The PDK used here is IHP SG13G2 with a modified .lib file: the timing, capacitance and power values were changed, while the .lef, .gds and wire RC files are unchanged. All results below are for the modified .lib, and differ from what the original PDK gives.

File: src/rtl/display_pkg.sv
// Shared constants for the multiplexed digit scanner.
//
// NUM_DIGITS  number of digit slots scanned per frame
// NIBBLE_W    bits per displayed digit
// VALUE_W     width of the full displayed value
// IDX_W       width of the digit slot index
// AN_OFF      anode pattern with every digit dark (anodes are active-low)
// DP_OFF      decimal point off level (active-low)
package display_pkg;

    localparam int NUM_DIGITS = 4;
    localparam int NIBBLE_W   = 4;
    localparam int VALUE_W    = NUM_DIGITS * NIBBLE_W;
    localparam int IDX_W      = $clog2(NUM_DIGITS);

    localparam logic [NUM_DIGITS-1:0] AN_OFF   = '1;
    localparam logic                  DP_OFF   = 1'b1;
    localparam logic [IDX_W-1:0]      LAST_IDX = IDX_W'(NUM_DIGITS - 1);

    // Active-low one-hot anode pattern selecting digit idx.
    function automatic logic [NUM_DIGITS-1:0] anode_for(input logic [IDX_W-1:0] idx);
        return ~(NUM_DIGITS'(1) << idx);
    endfunction

endpackage

File: src/rtl/scan_prescaler.sv
// Free-running prescaler that sets the length of one digit slot.
//
// Ports:
//   clk    in   system clock
//   rst_n  in   asynchronous active-low reset
//   count  out  current prescaler value, wraps from all ones to zero
//   tc     out  terminal count, high while count is all ones
module scan_prescaler #(
    parameter int W = 16
) (
    input  logic         clk,
    input  logic         rst_n,
    output logic [W-1:0] count,
    output logic         tc
);

    always_ff @(posedge clk or negedge rst_n) begin
        if (!rst_n) begin
            count <= '0;
        end else begin
            count <= count + 1'b1;
        end
    end

    assign tc = &count;

endmodule

File: src/rtl/display_scan.sv
// Time-multiplexed digit scanner feeding a hex-to-7-segment decoder.
// Steps through the digit slots, drives one active-low anode per slot and
// presents that slot's nibble and decimal point. New values are staged in a
// pending register and only swapped into the displayed value at a frame
// boundary, so a frame never mixes old and new digits.
//
// Ports:
//   clk         in   system clock
//   rst_n       in   asynchronous active-low reset
//   value_in    in   value to display, nibble d goes to digit d (digit 0 = LSD)
//   load        in   capture value_in into the pending register
//   digit_en    in   per-digit enable, 0 keeps the digit dark
//   dp_in       in   per-digit decimal point request, active-high
//   blank_lz    in   blank leading zero digits
//   an          out  anode drive, active-low, at most one bit low
//   n_out       out  nibble of the current slot (valid even while dark)
//   dp          out  decimal point, active-low
//   frame_done  out  one-cycle pulse after the last slot of a frame
module display_scan
    import display_pkg::*;
#(
    parameter int SCAN_W       = 16,
    parameter int GUARD_CYCLES = 64
) (
    input  logic                  clk,
    input  logic                  rst_n,
    input  logic [VALUE_W-1:0]    value_in,
    input  logic                  load,
    input  logic [NUM_DIGITS-1:0] digit_en,
    input  logic [NUM_DIGITS-1:0] dp_in,
    input  logic                  blank_lz,
    output logic [NUM_DIGITS-1:0] an,
    output logic [NIBBLE_W-1:0]   n_out,
    output logic                  dp,
    output logic                  frame_done
);

    logic [SCAN_W-1:0]     presc;
    logic                  tc;
    logic [IDX_W-1:0]      idx;
    logic [VALUE_W-1:0]    pend;
    logic [VALUE_W-1:0]    active;
    logic [NUM_DIGITS-1:0] en_q;
    logic [NUM_DIGITS-1:0] dp_q;
    logic                  blank_q;
    logic                  frame_end;

    logic [NUM_DIGITS-1:0] upper_zero;
    logic                  in_guard;
    logic                  lz_dark;
    logic                  lit;

    scan_prescaler #(
        .W (SCAN_W)
    ) u_presc (
        .clk   (clk),
        .rst_n (rst_n),
        .count (presc),
        .tc    (tc)
    );

    assign frame_end = tc && (idx == LAST_IDX);

    always_ff @(posedge clk or negedge rst_n) begin
        if (!rst_n) begin
            idx        <= '0;
            frame_done <= 1'b0;
        end else begin
            frame_done <= frame_end;
            if (tc) begin
                idx <= (idx == LAST_IDX) ? '0 : idx + 1'b1;
            end
        end
    end

    // A load landing on the boundary edge bypasses pend so the new frame
    // never shows the value it is about to replace.
    always_ff @(posedge clk or negedge rst_n) begin
        if (!rst_n) begin
            pend   <= '0;
            active <= '0;
        end else begin
            if (load) begin
                pend <= value_in;
            end
            if (frame_end) begin
                active <= load ? value_in : pend;
            end
        end
    end

    // Control inputs are registered so every output depends on flops only.
    always_ff @(posedge clk or negedge rst_n) begin
        if (!rst_n) begin
            en_q    <= '0;
            dp_q    <= '0;
            blank_q <= 1'b0;
        end else begin
            en_q    <= digit_en;
            dp_q    <= dp_in;
            blank_q <= blank_lz;
        end
    end

    // upper_zero[d] is set when digit d and every more significant digit are zero.
    always_comb begin
        upper_zero = '0;
        upper_zero[NUM_DIGITS-1] = (active[(NUM_DIGITS-1)*NIBBLE_W +: NIBBLE_W] == '0);
        for (int d = NUM_DIGITS - 2; d >= 0; d--) begin
            upper_zero[d] = upper_zero[d+1] && (active[d*NIBBLE_W +: NIBBLE_W] == '0);
        end
    end

    always_comb begin
        in_guard = (presc < SCAN_W'(GUARD_CYCLES));
        // Digit 0 always shows, so a zero value still displays "0".
        lz_dark  = blank_q && (idx != '0) && upper_zero[idx];
        lit      = !in_guard && en_q[idx] && !lz_dark;
    end

    always_comb begin
        an    = AN_OFF;
        dp    = DP_OFF;
        n_out = active[idx*NIBBLE_W +: NIBBLE_W];
        if (lit) begin
            an = anode_for(idx);
            dp = ~dp_q[idx];
        end
    end

endmodule

File: config.mk
export PLATFORM = ihp-sg13g2
export DESIGN_NAME = display_scan
export DESIGN_NICKNAME = d
export VERILOG_FILES = /design/src/rtl/display_pkg.sv /design/src/rtl/scan_prescaler.sv /design/src/rtl/display_scan.sv
export SDC_FILE = /design/constraint.sdc
export NUM_CORES = 1
export LEC_CHECK = 0
export BUFFER_PORTS_ARGS = -buffer_cell sg13g2_buf_2
export CELL_PAD_IN_SITES_DETAIL_PLACEMENT = 0
export CELL_PAD_IN_SITES_GLOBAL_PLACEMENT = 2
export CORE_AREA = 20 20 164 110
export DETAILED_ROUTE_END_ITERATION = 8
export DIE_AREA = 0 0 184 130
export LIB_FILES = /design/modified/sg13g2_stdcell_typ_1p20V_25C.lib
export PLACE_DENSITY = 0.83
export SYNTH_ARGS = -nofsm -noshare
export SYNTH_HDL_FRONTEND = slang
export SYNTH_SLANG_ARGS = --single-unit
File: constraint.sdc
create_clock -name clk -period 1.6 [get_ports clk]
set_input_delay 0.16 -clock clk [delete_from_list [all_inputs] [get_ports clk]]
set_output_delay 0.16 -clock clk [all_outputs]
set_load 0.03 [all_outputs]
File: ihp-sg13g2_excerpts/config.mk
# From ihp-sg13g2/config.mk (excerpt)
# A value set with ?= is a default, which the design's own settings replace.
export DONT_USE_CELLS += \
sg13g2_lgcp_1 \
sg13g2_sighold \
sg13g2_slgcp_1 \
sg13g2_dfrbp_2
export IO_PLACER_V ?= Metal2
export IO_PLACER_H ?= Metal3
export CORE_MARGIN ?= 17.5
export PLACE_DENSITY ?= 0.65
export MIN_ROUTING_LAYER    ?= Metal2
export MAX_ROUTING_LAYER    ?= Metal5
File: ihp-sg13g2_excerpts/tech.lef
# From ihp-sg13g2/lef/sg13g2_tech.lef (excerpt)
LAYER Metal1
  TYPE ROUTING ;
  DIRECTION HORIZONTAL ;
  PITCH 0.42 ;
  WIDTH 0.16 ;
END Metal1
LAYER Metal2
  TYPE ROUTING ;
  DIRECTION VERTICAL ;
  PITCH 0.48 ;
  WIDTH 0.20 ;
END Metal2
LAYER Metal3
  TYPE ROUTING ;
  DIRECTION HORIZONTAL ;
  PITCH 0.42 ;
  WIDTH 0.20 ;
END Metal3
LAYER Metal4
  TYPE ROUTING ;
  DIRECTION VERTICAL ;
  PITCH 0.48 ;
  WIDTH 0.20 ;
END Metal4
LAYER Metal5
  TYPE ROUTING ;
  DIRECTION HORIZONTAL ;
  PITCH 0.42 ;
  WIDTH 0.20 ;
END Metal5
# From ihp-sg13g2/lef/sg13g2_stdcell.lef (excerpt)
SITE CoreSite
  CLASS CORE ;
  SIZE 0.48 BY 3.78 ;
END CoreSite
File: ihp-sg13g2_excerpts/setRC.tcl
# From ihp-sg13g2/setRC.tcl (excerpt)
# kohm/um and pF/um, for estimates until the routed wires are extracted.
set_layer_rc -layer Metal2 -resistance 2.53519E-03 -capacitance 1.69121E-04
set_layer_rc -layer Metal3 -resistance 1.54329E-03 -capacitance 1.82832E-04
set_layer_rc -layer Metal4 -resistance 6.31424E-04 -capacitance 1.66454E-04
set_layer_rc -layer Metal5 -resistance 6.84051E-04 -capacitance 8.57431E-05
set_wire_rc -signal -resistance 2.07259E-03 -capacitance 1.73072E-04
set_wire_rc -clock -resistance 2.48603E-03 -capacitance 1.44812E-04
File: ihp-sg13g2_excerpts/modified/cells.lib
/* Modified .lib (not the original IHP SG13G2 values) */
/* An excerpt, not the whole library; the values are the modified ones that the flow read. Cells:
   for some kinds of gate, the type with the most instances after synthesis (run 1). It also covers
   part of the worst setup path after synthesis (run 1). Delay tables are given for some arcs of
   that path, cut to the rows and columns near its slews and loads. Where several tables fit an
   arc's edges, the slowest sets its delay; tables that set no delay on this path are left out. The
   other tables are samples, cut to their first index points. Other cells, attributes and tables are
   omitted. */
/* /design/modified/sg13g2_stdcell_typ_1p20V_25C.lib (modified) */
library (sg13g2_stdcell_typ_1p20V_25C) {
  delay_model : table_lookup;
  capacitive_load_unit (1,pf);
  leakage_power_unit : "1pW";
  time_unit : "1ns";
  voltage_unit : "1V";
  nom_voltage : 1.2;
  power_lut_template (POWER_7x7ds1) {
    variable_1 : input_transition_time;
    variable_2 : total_output_net_capacitance;
  }
  lu_table_template (TIMING_DELAY_7x7ds1) {
    variable_1 : input_net_transition;
    variable_2 : total_output_net_capacitance;
  }
  power_lut_template (passive_POWER_7x1ds1) {
    variable_1 : input_transition_time;
  }
  cell (sg13g2_and2_1) {
    area : 9.072;
    cell_leakage_power : 148.619;
    pin (X) {
      direction : "output";
      function : "(A*B)";
      timing () {
        related_pin : "A";
        timing_sense : positive_unate;
        timing_type : combinational;
        cell_rise (TIMING_DELAY_7x7ds1) {
          index_1 ("0.0186, 0.0966, 0.174");
          index_2 ("0.001, 0.0234");
          values ( \
            "0.0841978, 0.171554", \
            "0.125079, 0.213671", \
            "0.151906, 0.241548" \
          );
        }
      }
    }
    pin (A) {
      direction : "input";
      capacitance : 0.00205947;
    }
    pin (B) {
      direction : "input";
      capacitance : 0.00205426;
    }
  }
  cell (sg13g2_buf_1) {
    area : 7.2576;
    cell_leakage_power : 115.833;
    pin (X) {
      direction : "output";
      function : "A";
    }
    pin (A) {
      direction : "input";
      capacitance : 0.00230866;
    }
  }
  cell (sg13g2_buf_16) {
    area : 45.36;
    pin (X) {
      direction : "output";
      function : "A";
      timing () {
        related_pin : "A";
        timing_sense : positive_unate;
        timing_type : combinational;
        cell_fall (TIMING_DELAY_7x7ds1) {
          index_1 ("0.0186, 0.0966, 0.174");
          index_2 ("0.001, 0.3744, 0.624");
          values ( \
            "0.0959468, 0.196931, 0.251274", \
            "0.152239, 0.25519, 0.309399", \
            "0.189614, 0.295669, 0.350061" \
          );
        }
      }
    }
    pin (A) {
      direction : "input";
      capacitance : 0.0173909;
    }
  }
  cell (sg13g2_buf_8) {
    area : 23.5872;
    pin (X) {
      direction : "output";
      function : "A";
      timing () {
        related_pin : "A";
        timing_sense : positive_unate;
        timing_type : combinational;
        cell_fall (TIMING_DELAY_7x7ds1) {
          index_1 ("0.0186, 0.0966, 0.174");
          index_2 ("0.001, 0.1872");
          values ( \
            "0.095822, 0.195448", \
            "0.152301, 0.253766", \
            "0.189904, 0.294658" \
          );
        }
      }
    }
    pin (A) {
      direction : "input";
      capacitance : 0.0087371;
    }
  }
  cell (sg13g2_dfrbpq_1) {
    area : 48.9888;
    cell_leakage_power : 796.405;
    pin (Q) {
      direction : "output";
      function : "IQ";
      timing () {
        related_pin : "CLK";
        timing_sense : non_unate;
        timing_type : rising_edge;
        cell_rise (TIMING_DELAY_7x7ds1) {
          index_1 ("0.0186, 0.0966");
          index_2 ("0.001, 0.0234, 0.039");
          values ( \
            "0.181322, 0.257005, 0.307252", \
            "0.224904, 0.301254, 0.351635" \
          );
        }
      }
    }
    pin (CLK) {
      direction : "input";
      capacitance : 0.00221574;
      internal_power () {
        rise_power (passive_POWER_7x1ds1) {
          index_1 ("0.0186, 0.0966");
          values ( \
            "0.00762229, 0.00735574" \
          );
        }
      }
    }
    pin (D) {
      direction : "input";
      capacitance : 0.0011357;
    }
    pin (RESET_B) {
      direction : "input";
      capacitance : 0.00406933;
    }
    ff (IQ,IQN) {
      clear : "RESET_B'";
      clocked_on : "CLK";
      next_state : "D";
    }
  }
  cell (sg13g2_inv_1) {
    area : 5.4432;
    cell_leakage_power : 97.655;
    pin (Y) {
      direction : "output";
      function : "!(A)";
      timing () {
        related_pin : "A";
        timing_sense : negative_unate;
        timing_type : combinational;
        cell_rise (TIMING_DELAY_7x7ds1) {
          index_1 ("0.0186, 0.0966, 0.174");
          index_2 ("0.001, 0.0234, 0.039");
          values ( \
            "0.0238551, 0.0984804, 0.148639", \
            "0.0462067, 0.14776, 0.199917", \
            "0.0573728, 0.186795, 0.245035" \
          );
        }
      }
    }
    pin (A) {
      direction : "input";
      capacitance : 0.0025807;
    }
  }
  cell (sg13g2_mux2_1) {
    area : 18.144;
    cell_leakage_power : 298.07;
    pin (X) {
      direction : "output";
      function : "(!S*A0)+(S*A1)";
      timing () {
        related_pin : "S";
        timing_sense : negative_unate;
        timing_type : combinational;
        when : "(A0 * !A1)";
        cell_rise (TIMING_DELAY_7x7ds1) {
          index_1 ("0.0186, 0.0966");
          index_2 ("0.001, 0.0234");
          values ( \
            "0.128274, 0.205132", \
            "0.165238, 0.242212" \
          );
        }
      }
      internal_power () {
        related_pin : "S";
        rise_power (POWER_7x7ds1) {
          index_1 ("0.0186, 0.0966");
          index_2 ("0.001, 0.0234, 0.039");
          values ( \
            "0.0058999, 0.00614729, 0.00616517", \
            "0.00584053, 0.00607537, 0.00611333" \
          );
        }
      }
    }
    pin (A0) {
      direction : "input";
      capacitance : 0.00244688;
    }
    pin (A1) {
      direction : "input";
      capacitance : 0.00253846;
    }
    pin (S) {
      direction : "input";
      capacitance : 0.00444427;
    }
  }
  cell (sg13g2_nand2_2) {
    area : 10.8864;
    pin (Y) {
      direction : "output";
      function : "!(A*B)";
      timing () {
        related_pin : "B";
        timing_sense : negative_unate;
        timing_type : combinational;
        cell_fall (TIMING_DELAY_7x7ds1) {
          index_1 ("0.0966, 0.174, 0.3294");
          index_2 ("0.001, 0.0468");
          values ( \
            "0.0602233, 0.178661", \
            "0.0742626, 0.211788", \
            "0.0918096, 0.266176" \
          );
        }
      }
    }
    pin (A) {
      direction : "input";
      capacitance : 0.00402597;
    }
    pin (B) {
      direction : "input";
      capacitance : 0.00411345;
    }
  }
  cell (sg13g2_nand4_1) {
    area : 10.8864;
    cell_leakage_power : 170.324;
    pin (Y) {
      direction : "output";
      function : "!(A*B*C*D)";
      timing () {
        related_pin : "C";
        timing_sense : negative_unate;
        timing_type : combinational;
        cell_fall (TIMING_DELAY_7x7ds1) {
          index_1 ("0.0186, 0.0966");
          index_2 ("0.001, 0.0234, 0.039");
          values ( \
            "0.0831492, 0.26997, 0.398602", \
            "0.110082, 0.301457, 0.430527" \
          );
        }
      }
    }
    pin (A) {
      direction : "input";
      capacitance : 0.00206714;
    }
    pin (B) {
      direction : "input";
      capacitance : 0.00216744;
    }
    pin (C) {
      direction : "input";
      capacitance : 0.00218093;
    }
    pin (D) {
      direction : "input";
      capacitance : 0.00215952;
    }
  }
  cell (sg13g2_nor2_1) {
    area : 7.2576;
    cell_leakage_power : 121.898;
    pin (Y) {
      direction : "output";
      function : "!(A+B)";
    }
    pin (A) {
      direction : "input";
      capacitance : 0.00255417;
    }
    pin (B) {
      direction : "input";
      capacitance : 0.00245201;
    }
  }
  cell (sg13g2_nor4_2) {
    area : 21.7728;
    pin (Y) {
      direction : "output";
      function : "!(A+B+C+D)";
      timing () {
        related_pin : "A";
        timing_sense : negative_unate;
        timing_type : combinational;
        cell_rise (TIMING_DELAY_7x7ds1) {
          index_1 ("0.0186, 0.0966, 0.174");
          index_2 ("0.001, 0.0468");
          values ( \
            "0.196831, 0.683422", \
            "0.241888, 0.729452", \
            "0.271366, 0.764028" \
          );
        }
      }
    }
    pin (A) {
      direction : "input";
      capacitance : 0.00483746;
    }
    pin (B) {
      direction : "input";
      capacitance : 0.00480241;
    }
    pin (C) {
      direction : "input";
      capacitance : 0.00476453;
    }
    pin (D) {
      direction : "input";
      capacitance : 0.00464853;
    }
  }
  cell (sg13g2_o21ai_1) {
    area : 9.072;
    cell_leakage_power : 140.57;
    pin (Y) {
      direction : "output";
      function : "!((A1+A2)*B1)";
      timing () {
        related_pin : "A1";
        timing_sense : negative_unate;
        timing_type : combinational;
        cell_rise (TIMING_DELAY_7x7ds1) {
          index_1 ("0.0186, 0.0966, 0.174");
          index_2 ("0.001, 0.0234");
          values ( \
            "0.112962, 0.37793", \
            "0.161139, 0.432694", \
            "0.192464, 0.479563" \
          );
        }
      }
    }
    pin (A1) {
      direction : "input";
      capacitance : 0.00252866;
    }
    pin (A2) {
      direction : "input";
      capacitance : 0.00250545;
    }
    pin (B1) {
      direction : "input";
      capacitance : 0.00240722;
    }
  }
  cell (sg13g2_or2_1) {
    area : 9.072;
    cell_leakage_power : 220.598;
    pin (X) {
      direction : "output";
      function : "(A+B)";
      timing () {
        related_pin : "A";
        timing_sense : positive_unate;
        timing_type : combinational;
        cell_rise (TIMING_DELAY_7x7ds1) {
          index_1 ("0.0186, 0.0966");
          index_2 ("0.001, 0.0234, 0.039");
          values ( \
            "0.0636944, 0.138245, 0.187325", \
            "0.105689, 0.180832, 0.229971" \
          );
        }
      }
    }
    pin (A) {
      direction : "input";
      capacitance : 0.00246875;
    }
    pin (B) {
      direction : "input";
      capacitance : 0.00229712;
    }
  }
  cell (sg13g2_xnor2_1) {
    area : 14.5152;
    cell_leakage_power : 401.22;
    pin (Y) {
      direction : "output";
      function : "!(A^B)";
      timing () {
        related_pin : "A";
        timing_sense : non_unate;
        timing_type : combinational;
        cell_rise (TIMING_DELAY_7x7ds1) {
          index_1 ("0.0186, 0.0966");
          index_2 ("0.001, 0.0234, 0.039");
          values ( \
            "0.0685391, 0.234883, 0.348197", \
            "0.103242, 0.275415, 0.389188" \
          );
        }
      }
      internal_power () {
        related_pin : "B";
        rise_power (POWER_7x7ds1) {
          index_1 ("0.0186, 0.0966");
          index_2 ("0.001, 0.0234");
          values ( \
            "0.00684101, 0.00681258", \
            "0.00655102, 0.0066866" \
          );
        }
      }
    }
    pin (A) {
      direction : "input";
      capacitance : 0.00612775;
    }
    pin (B) {
      direction : "input";
      capacitance : 0.00554626;
    }
  }
}
(results with the modified .lib)
# Yosys cells after proc, flatten, opt, wreduce, memory -nomap -nowiden

Cells that the tools add are included.
W data, S select, Z words.

Multiplexer cells: 10
Reduce and logical (&&, ||, !) cells: 16
Div/mod/pow operators: 0
Add/subtract/negate cells: 2
Order comparisons: 2
Bitwise operators: 2
Multipliers: 0
Eq/ne operators: 1
Shifts and indexed selects: 2

Operators by type and width:

| cell                    | count |
|---|---|
| $add A16 B1 Y16 const B | 1 |
| $logic_not A4 Y1        | 4 |
| $lt A16 B7 Y1 const B   | 1 |
| $mux W16                | 1 |
| $reduce_and A16 Y1      | 1 |
| $shiftx A16 B5 Y4       | 1 |
| $logic_and A1 B1 Y1     | 8 |
| $bmux W1 S2             | 3 |
| $mux W1                 | 4 |
| $mux W4                 | 1 |
| $not A4 Y4              | 1 |
| $shl A1 B2 Y4 const A   | 1 |
| $lt A2 B3 Y1 const B    | 1 |
| $add A2 B1 Y2 const B   | 1 |
| $eq A2 B2 Y1 const B    | 1 |
| $logic_not A1 Y1        | 2 |
| $mux W2                 | 1 |
| $reduce_bool A2 Y1      | 1 |
| $not A1 Y1              | 1 |

Logic and storage cells: 43
Bits in registers: 60
Latch bits: 0
Bits in writable memories: 0
Output and inout bits: 10
ROM bits: 0
Memories: 0

# Longest topological paths before layout

Gate-level depths: netlist (run 1).

Depth in word-level cells: 10
Depth in mapped cells: 7

# Hierarchy

A second synthesis (run 1) with hierarchy kept.

Cells, all modules: 170
Area, all modules: 4648.5 um^2

By module, submodules not included:

| module         | area an instance (um^2) | sequential area each (um^2) | cells an instance | times used |
|---|---|---|---|---|
| display_scan   | 3353.0                  | 2155.5                      | 112               | 1 |
| scan_prescaler | 1295.5                  | 783.8                       | 58                | 1 |

# Least setup slack after synthesis (run 1)

Ideal clock, no wire load.

Kind: register to register
From: reg u_presc.count[0]
To: reg active[6]
Arrival time: 1.400 ns
Cell stages (with the launch flop): 8
Library setup time: 0.138 ns
Path slack: 0.063 ns
Data required time: 1.462 ns
Path buffers: 3
Cell sequence: dfrbpq_1 nand4_1 buf_4 nor4_2 nand2_2 buf_8 buf_16 mux2_1

Cells in the longest elaborated chain, start to end: 2

RTL lines:

| what                   | line                 | RTL |
|---|---|---|
| start, declared        | scan_prescaler.sv:13 | `output logic [W-1:0] count,` |
| start signal, assigned | scan_prescaler.sv:21 | `count <= count + 1'b1;` |
| $reduce_and A16 Y1     | scan_prescaler.sv:25 | `assign tc = &count;` |
| $logic_and A1 B1 Y1    | display_scan.sv:62   | `assign frame_end = tc && (idx == LAST_IDX);` |
| end signal, assigned   | display_scan.sv:87   | `active <= load ? value_in : pend;` |
| end, declared          | display_scan.sv:42   | `logic [VALUE_W-1:0] active;` |

Every way passes these cells.
A chain may end at the register's enable or synchronous reset.

# Worst setup path after layout (run 1)

From: reg active[11]
To: out an[0]

Cells in the longest elaborated chain, start to end: 10

RTL lines:

| what                             | line                | RTL |
|---|---|---|
| $logic_not A4 Y1 *               | display_scan.sv:110 | `upper_zero[d] = upper_zero[d+1] && (active[d*NIBBLE_W +: NIBBLE_W] == '0);` |
| $logic_and A1 B1 Y1 *            | display_scan.sv:110 |  |
| $logic_and A1 B1 Y1 (2 in a row) | display_scan.sv:110 |  |
| $bmux W1 S2 *                    | display_scan.sv:117 | `lz_dark = blank_q && (idx != '0) && upper_zero[idx];` |
| $mux W1 (not written as such) *  | display_scan.sv:117 |  |
| $logic_and A1 B1 Y1 *            | display_scan.sv:117 |  |
| $logic_not A1 Y1 *               | display_scan.sv:118 | `lit = !in_guard && en_q[idx] && !lz_dark;` |
| $logic_and A1 B1 Y1 *            | display_scan.sv:118 |  |
| $mux W4 *                        | display_scan.sv:125 | `if (lit) begin` |
| end, declared                    | display_scan.sv:32  | `output logic [NUM_DIGITS-1:0] an,` |

Mark *: on every way between the ends. The rest lies on a longest branch, timed or not. The select of a mux whose other input is x is not followed.

# Cells and area after synthesis (run 1), for the excerpt's cell types

Instances and area:

| cell             | count | area of all instances (um^2) |
|---|---|---|
| dfrbpq_1         | 60    | 2939.3 |
| mux2_1           | 26    | 471.7 |
| xnor2_1          | 13    | 188.7 |
| nand4_1          | 10    | 108.9 |
| inv_1            | 8     | 43.5 |
| nor2_1           | 6     | 43.5 |
| buf_1            | 4     | 29.0 |
| and2_1           | 2     | 18.1 |
| or2_1            | 2     | 18.1 |
| buf_16           | 1     | 45.4 |
| buf_8            | 1     | 23.6 |
| nor4_2           | 1     | 21.8 |
| nand2_2          | 1     | 10.9 |
| o21ai_1          | 1     | 9.1 |
| other types (13) | 38    | 629.6 |
| all cells        | 174   | 4601.3 |

# Worst setup path after synthesis (run 1), arc by arc

Ideal clock, no wire load.

Kind: register to register
Launch clock arrival: 0.0000 ns

Arc by arc:

| cell     | timing arc | edge in and out | input slew (ns) | load capacitance (pF) | cell delay (ns) | output arrival (ns) |
|---|---|---|---|---|---|---|
| dfrbpq_1 | CLK -> Q   | rise -> rise    | 0.0000          | 0.0176                | 0.2270          | 0.2270 |
| nand4_1  | C -> Y     | rise -> fall    | 0.0939          | 0.0036                | 0.1315          | 0.3585 |
| buf_4    | A -> X     | fall -> fall    | 0.0893          | 0.0180                | 0.1646          | 0.5231 |
| nor4_2   | A -> Y     | fall -> rise    | 0.0471          | 0.0121                | 0.3312          | 0.8543 |
| nand2_2  | B -> Y     | rise -> fall    | 0.3050          | 0.0086                | 0.1170          | 0.9713 |
| buf_8    | A -> X     | fall -> fall    | 0.0745          | 0.0435                | 0.1593          | 1.1306 |
| buf_16   | A -> X     | fall -> fall    | 0.0507          | 0.0440                | 0.1309          | 1.2615 |
| mux2_1   | S -> X     | fall -> rise    | 0.0383          | 0.0011                | 0.1381          | 1.3995 |

Arrival time: 1.3995 ns
Data required time: 1.4624 ns
Path slack: 0.0629 ns

(results with the modified .lib)
==> metrics.txt, run 1 <==
run status finished with violations; failing checks fanout limit, setup timing; Psw 0.5814 mW; CTS Buf Count 17; Synth top area share 63.88%; CP Launch Type register; Core Region 0.01248 mm2; Port Buf Inserts 37; Worst Tran Pin Value 0.2761 ns; Die X-Extent 184 um; WP data arrival 1.64 ns; Comb pwr share 4.0%; pwr dens 491.8 mW/mm2; CP Max Fanout 5; commonest cells after routing, fill and taps aside dfrbpq_1 (52), buf_2 (38), buf_1 (27), mux2_1 (26), dlygate4sd3_1 (26); DRT Pass-1 Iters 4; crit path kind register to output port; #FFs+latches synth 60; nets 307; synth warn 1; Worst Hold Class input port to register; cell internal pwr 2.572 mW; gr usage total 4.739%; # diodes 0; maxcap violations 0; Slew Limit Fails 0; Synth-to-Final Area Change 39.35%; row cnt 23; Boundary Pins 38; number of DRC markers in iteration 0 75; RSZ-0062 raised after global routing true; worst setup margin -0.1989 ns; Final Util around 51%; share of cells above drive strength 1 31.32%; initial antenna violation count 0; RePlAce Congestion between 0.5 and 0.6; Die Ht 130 um; Seq pwr share 45.9%; Final Total Pwr 3.154 mW; H-tree Lvls 4; Rel. slew slack 88.99%; post-synthesis sequential area ratio 63.88%; Syn Inst Count 174; vias per cell approximately 6.0; synth top area cells dfrbpq_1 (64%), mux2_1 (10%), mux4_1 (5.0%); final hold vios 0; Fin Clk Skew about 0.0055 ns; setup TNS -0.9339 ns; CTS tree built; synthesized area around 0.0046 mm2; Fmax achieved 0.5559 GHz; min Tclk post-route between 1.5 and 2 ns; Crit. End Element output port; switch share 18.44%; Routed Antenna Nets 0; leading cell type in the layout, fill and taps excluded dfrbpq_1; syn_area_per_cell 26.44 um2; clock network fraction of total power 50.1%; vias in the first global route between 1500 and 2000; initial core utilization a little under two fifths; Root Driver buf_8; clock slew at reported path FFs 0.05 ns; Min Hold Slack approximately 0.075 ns; Synth area leader dfrbpq_1; Distinct cells, synth 27; # DRC 0; global-route wire length before repair 12.11 mm; clk sink count 60; part of the cycle the worst path needs 112.4%; final WL 7.939 mm; Tapcell Cnt 0; largest net degree at the start of global routing 17; Req. time, crit path 1.44 ns; vias 1676; die area 0.02392 mm2; aggregate global routing overflow 0; max-fanout violation count 1; leakage 639.5 nW; HPWL after detailed placement 5.854 mm; worst ir drop on vdd 2.927 mV; post-synth net total 202; worst skew pair latency 0.48 ns; Wirelength per Cell 28.25 um; Final setup viols 5; Clock Tree Buf Depth 2
-- per-layer routing --
metal	global-route usage, %	vias to the layer above	wire length (um)
Metal2	9.846	776	3750
Metal1	-	889	-
Metal3	9.130	11	4107
Metal5	0	-	0
Metal4	0	0	81
-- Yosys cell counts, drive strengths merged --
cell type and n:
o21ai 1, nand4 10, nor2 6, xor2 4, and4 1, mux2 32
nor4 6, mux4 6, nand2b 1, nand2 4, buf 8, or3 2
xnor2 13, or2 2, dfrbpq 60, nand3 6, inv 8, nor3 2
and2 2
-- worst max-delay path, stage by stage, from the launching register on --
cell      delay, ns
dfrbpq_2       0.22
nor4_2         0.24
or2_1          0.14
nand4_1        0.22
nand4_1        0.12
buf_2          0.22
-- per-stage QoR --
stage / cells / cell area, um2 / setup slack, ns
floorplan: 174 / 4601 / 0.06286
global placement: 228 / 5040 / 0.08857
detailed placement: 228 / 5040 / 0.06697
CTS: 277 / 6332 / -0.2198
global route: 281 / 6412 / -0.2826
finish: 281 / 6412 / -0.1989
-- cell families after synthesis --
group	synth area share, %
DFF	63.88
and+or+nand+nor	9.148
muxes	17.82
xor gates and xnor gates	5.363
buffers and inverters	3.588
AOI/OAI and AO/OA	0.1972
-- final timing paths --
check,from,end,slack [ns],cells past startpoint
worst min-delay path,load,pend[3],0.07,2
max in group asynchronous,rst_n,u_presc.count[8],0.48,4
min in group asynchronous,rst_n,pend[1],0.57,2
worst max-delay path,active[11],an[0],-0.20,5
worst max register to register,u_presc.count[1],u_presc.count[11],0.10,5
worst min register to register,u_presc.count[3],u_presc.count[3],0.35,1
-- cell type report --
cell class	instances	area [um2]
flip-flops and latches	60	2954
clock buffers	21	778.4
inverters	8	43.55
fillers	630	6066
multi-input cells	98	1562
repair buffers	94	1074
-- registers in the layout (all words and copies together) (netlist names) --
signal         cells
u_presc.count     16
en_q               4
active            16
blank_q            1
dp_q               4
idx                2
frame_done         1
pend              16
-- power by group through the flow --
stage / logic [mW] / clock network, mW / registers (mW)
2_1_floorplan: 0.0441 / 0 / 1.45
3_3_place_gp: 0.0964 / 0 / 1.46
3_5_place_dp: 0.0974 / 0 / 1.46
4_1_cts: 0.128 / 1.61 / 1.45
5_1_grt: 0.139 / 1.68 / 1.45
6_report: 0.127 / 1.58 / 1.45
-- what timing repair did --
action | CTS | global route
cloned | 0 | 0
setup buffers | 2 | 4
hold endpoints to repair | 29 | 0
endpoints found under the setup margin | 9 | 12
hold buffers | 26 | 0
gates resized for setup | 11 | 11
pin swaps | 6 | 9
(Power assumes the default switching activity.)
==> run 2: changes to the inputs <==
--- a/config.mk
+++ b/config.mk
@@ -8,9 +8,9 @@
 export BUFFER_PORTS_ARGS = -buffer_cell sg13g2_buf_2
 export CELL_PAD_IN_SITES_DETAIL_PLACEMENT = 0
 export CELL_PAD_IN_SITES_GLOBAL_PLACEMENT = 2
-export CORE_AREA = 20 20 164 110
+export CORE_AREA = 18 18 162 108
 export DETAILED_ROUTE_END_ITERATION = 8
-export DIE_AREA = 0 0 184 130
+export DIE_AREA = 0 0 180 126
 export LIB_FILES = /design/modified/sg13g2_stdcell_typ_1p20V_25C.lib
 export PLACE_DENSITY = 0.83
 export SYNTH_ARGS = -nofsm -noshare
(results with the modified .lib)
==> run 2 against run 1 <==
Against the previous run: the flow still finishes with violations (fanout limit, setup timing); clock power about the same; setup slack better by 0.019 ns; cell area up 1.6%; combinational power about the same; global-route usage up 0.41 points; wire length up 0.28%; largest power group unchanged.
==> metrics.txt, run 2 (synthesis results as in run 1) <==
Slew Limit Fails 0 (unchanged); part of the cycle the worst path needs 111.3% (-1.2 points); CP Launch Type register; DRT Pass-1 Iters 6 (+2); vias per cell 5.668 (-5.0%); die area 0.02268 mm2 (-5.2%); WP data arrival 1.62 ns (-0.02 ns); clock slew at reported path FFs 0.05 ns (about the same); row cnt 23 (unchanged); nets 315 (+2.6%); Wirelength per Cell 27.55 um (-2.5%); max-fanout violation count 1 (unchanged); Req. time, crit path 1.44 ns (about the same); vias 1638 (-2.3%); Worst Tran Pin Value 0.2961 ns (+0.02003 ns); Min Hold Slack 0.04307 ns (-0.03178 ns); pwr dens 485.9 mW/mm2 (-1.2%); Fmax achieved 0.5617 GHz (+1.0%); Clock Tree Buf Depth 2 (unchanged); initial antenna violation count 0 (unchanged); cell internal pwr 2.570 mW (about the same); RePlAce Congestion 0.4836 (-3.7%); min Tclk post-route 1.780 ns (-0.01861 ns); failing checks fanout limit, setup timing; leakage 626.3 nW (-2.1%); CTS Buf Count 17 (unchanged); run status finished with violations; reg-to-reg critical path startpoint u_presc.count[2]; largest net degree at the start of global routing 17 (unchanged); Final Util 52.23% (+0.84 points); final hold vios 0 (unchanged); Crit. End Element output port; Seq pwr share 45.6% (-0.3 points); CTS tree built; Routed Antenna Nets 0 (unchanged); Die Ht 126 um (-3.1%); Fin Clk Skew 0.007000 ns (+0.001536 ns); Boundary Pins 38 (unchanged); Psw 0.5963 mW (+2.6%); Die X-Extent 180 um (-2.2%); Port Buf Inserts 37 (unchanged); CP startpoint active[11]; aggregate global routing overflow 0 (unchanged); gr usage total 5.145% (+0.41 points); H-tree Lvls 4 (unchanged); vias in the first global route 1881 (-0.53%); Rel. slew slack 88.19% (-0.80 points); crit path kind register to output port; commonest cells after routing, fill and taps aside dfrbpq_1 (51), buf_2 (38), buf_1 (31), mux2_1 (26), dlygate4sd3_1 (25); # diodes 0 (unchanged); CP Max Fanout 5 (unchanged); # DRC 0 (unchanged); HPWL after detailed placement 5.678 mm (-3.0%); worst setup margin -0.1803 ns (+0.01861 ns); number of DRC markers in iteration 0 72 (-4.0%); final WL 7.961 mm (+0.28%); flop-to-flop setup slack 0.05 ns (-0.05 ns); clock network fraction of total power 50.4% (+0.3 points); Tapcell Cnt 0 (unchanged); leading registers by flop count active x16, pend x16, u_presc.count x16; switch share 18.83% (+0.39 points); clk sink count 60 (unchanged); Synth-to-Final Area Change 41.64%; Root Driver buf_8; initial core utilization 36.88% (unchanged); Worst Hold Class input port to asynchronous set/reset pin; global-route wire length before repair 12.43 mm (+2.7%); share of cells above drive strength 1 31.83% (+0.52 points); leading cell type in the layout, fill and taps excluded dfrbpq_1; Comb pwr share 4.0% (about the same); RSZ-0062 raised after global routing true; worst ir drop on vdd 4.107 mV (+40%); maxcap violations 0 (unchanged); Final setup viols 5 (unchanged); Core Region 0.01248 mm2 (unchanged); worst skew pair latency 0.48 ns (about the same)
==> run 2: worst max-delay path, cell delays in order, from the launching register on <==
cell and delay (ns):
dfrbpq_2 0.22, nor4_2 0.24, or2_1 0.14, nand4_1 0.21, nand4_1 0.11, buf_2 0.21
==> run 2: timing repair <==
item                                    in CTS  in global routing
setup buffers                                4                  6
endpoints found under the hold margin       25                  0
resized for setup                           21                 15
endpoints found under the setup margin      12                 27
hold buffers                                25                  0
pin swaps                                    9                  8
==> run 2: layer usage <==
| metal | vias up | wire length, um | GRT usage [%] |
|---|---|---|---|
| Metal5 | - | 5 | 0 |
| Metal4 | 2 | 73 | 0 |
| Metal3 | 16 | 4004 | 9.489 |
| Metal2 | 720 | 3876 | 11.29 |
| Metal1 | 900 | - | - |
==> run 2: layout make-up <==
type                            instances  area (um2)
Fill cell                             641        5960
Timing Repair Buffer                  102        1196
Inverter                                8       43.55
Multi-Input combinational cell         98        1544
Clock buffer                           21       778.4
Sequential cell                        60        2956
==> run 2: metrics by stage <==
| step | instances | setup WS (ns) | cell area, um2 | total power [mW] | setup TNS [ns] |
|---|---|---|---|---|---|
| 2_1_floorplan | 174 | 0.06286 | 4601 | 1.499 | 0 |
| 3_3_place_gp | 234 | 0.01614 | 5069 | 1.556 | 0 |
| 3_5_place_dp | 234 | 0.01076 | 5069 | 1.556 | 0 |
| 4_1_cts | 283 | -0.2201 | 6392 | 3.202 | -0.9656 |
| 5_1_grt | 289 | -0.3251 | 6517 | 3.284 | -2.802 |
| 6_report | 289 | -0.1803 | 6517 | 3.167 | -0.8733 |
==> run 2: worst paths after layout <==
kind,end,depth (start not counted)
worst max-delay path,an[1],5
worst min-delay path,pend[11],1
worst max register to register,active[3],5
worst min register to register,u_presc.count[3],1
max in group asynchronous,frame_done,3
min in group clk,pend[8],2
==> run 2: power by group through the flow <==
stage / combinational (mW) / sequential [mW] / clock [mW]
3_3_place_gp: 0.0946 / 1.46 / 0
5_1_grt: 0.140 / 1.45 / 1.69
2_1_floorplan: 0.0441 / 1.45 / 0
3_5_place_dp: 0.0949 / 1.46 / 0
6_report: 0.125 / 1.45 / 1.60
4_1_cts: 0.125 / 1.44 / 1.63
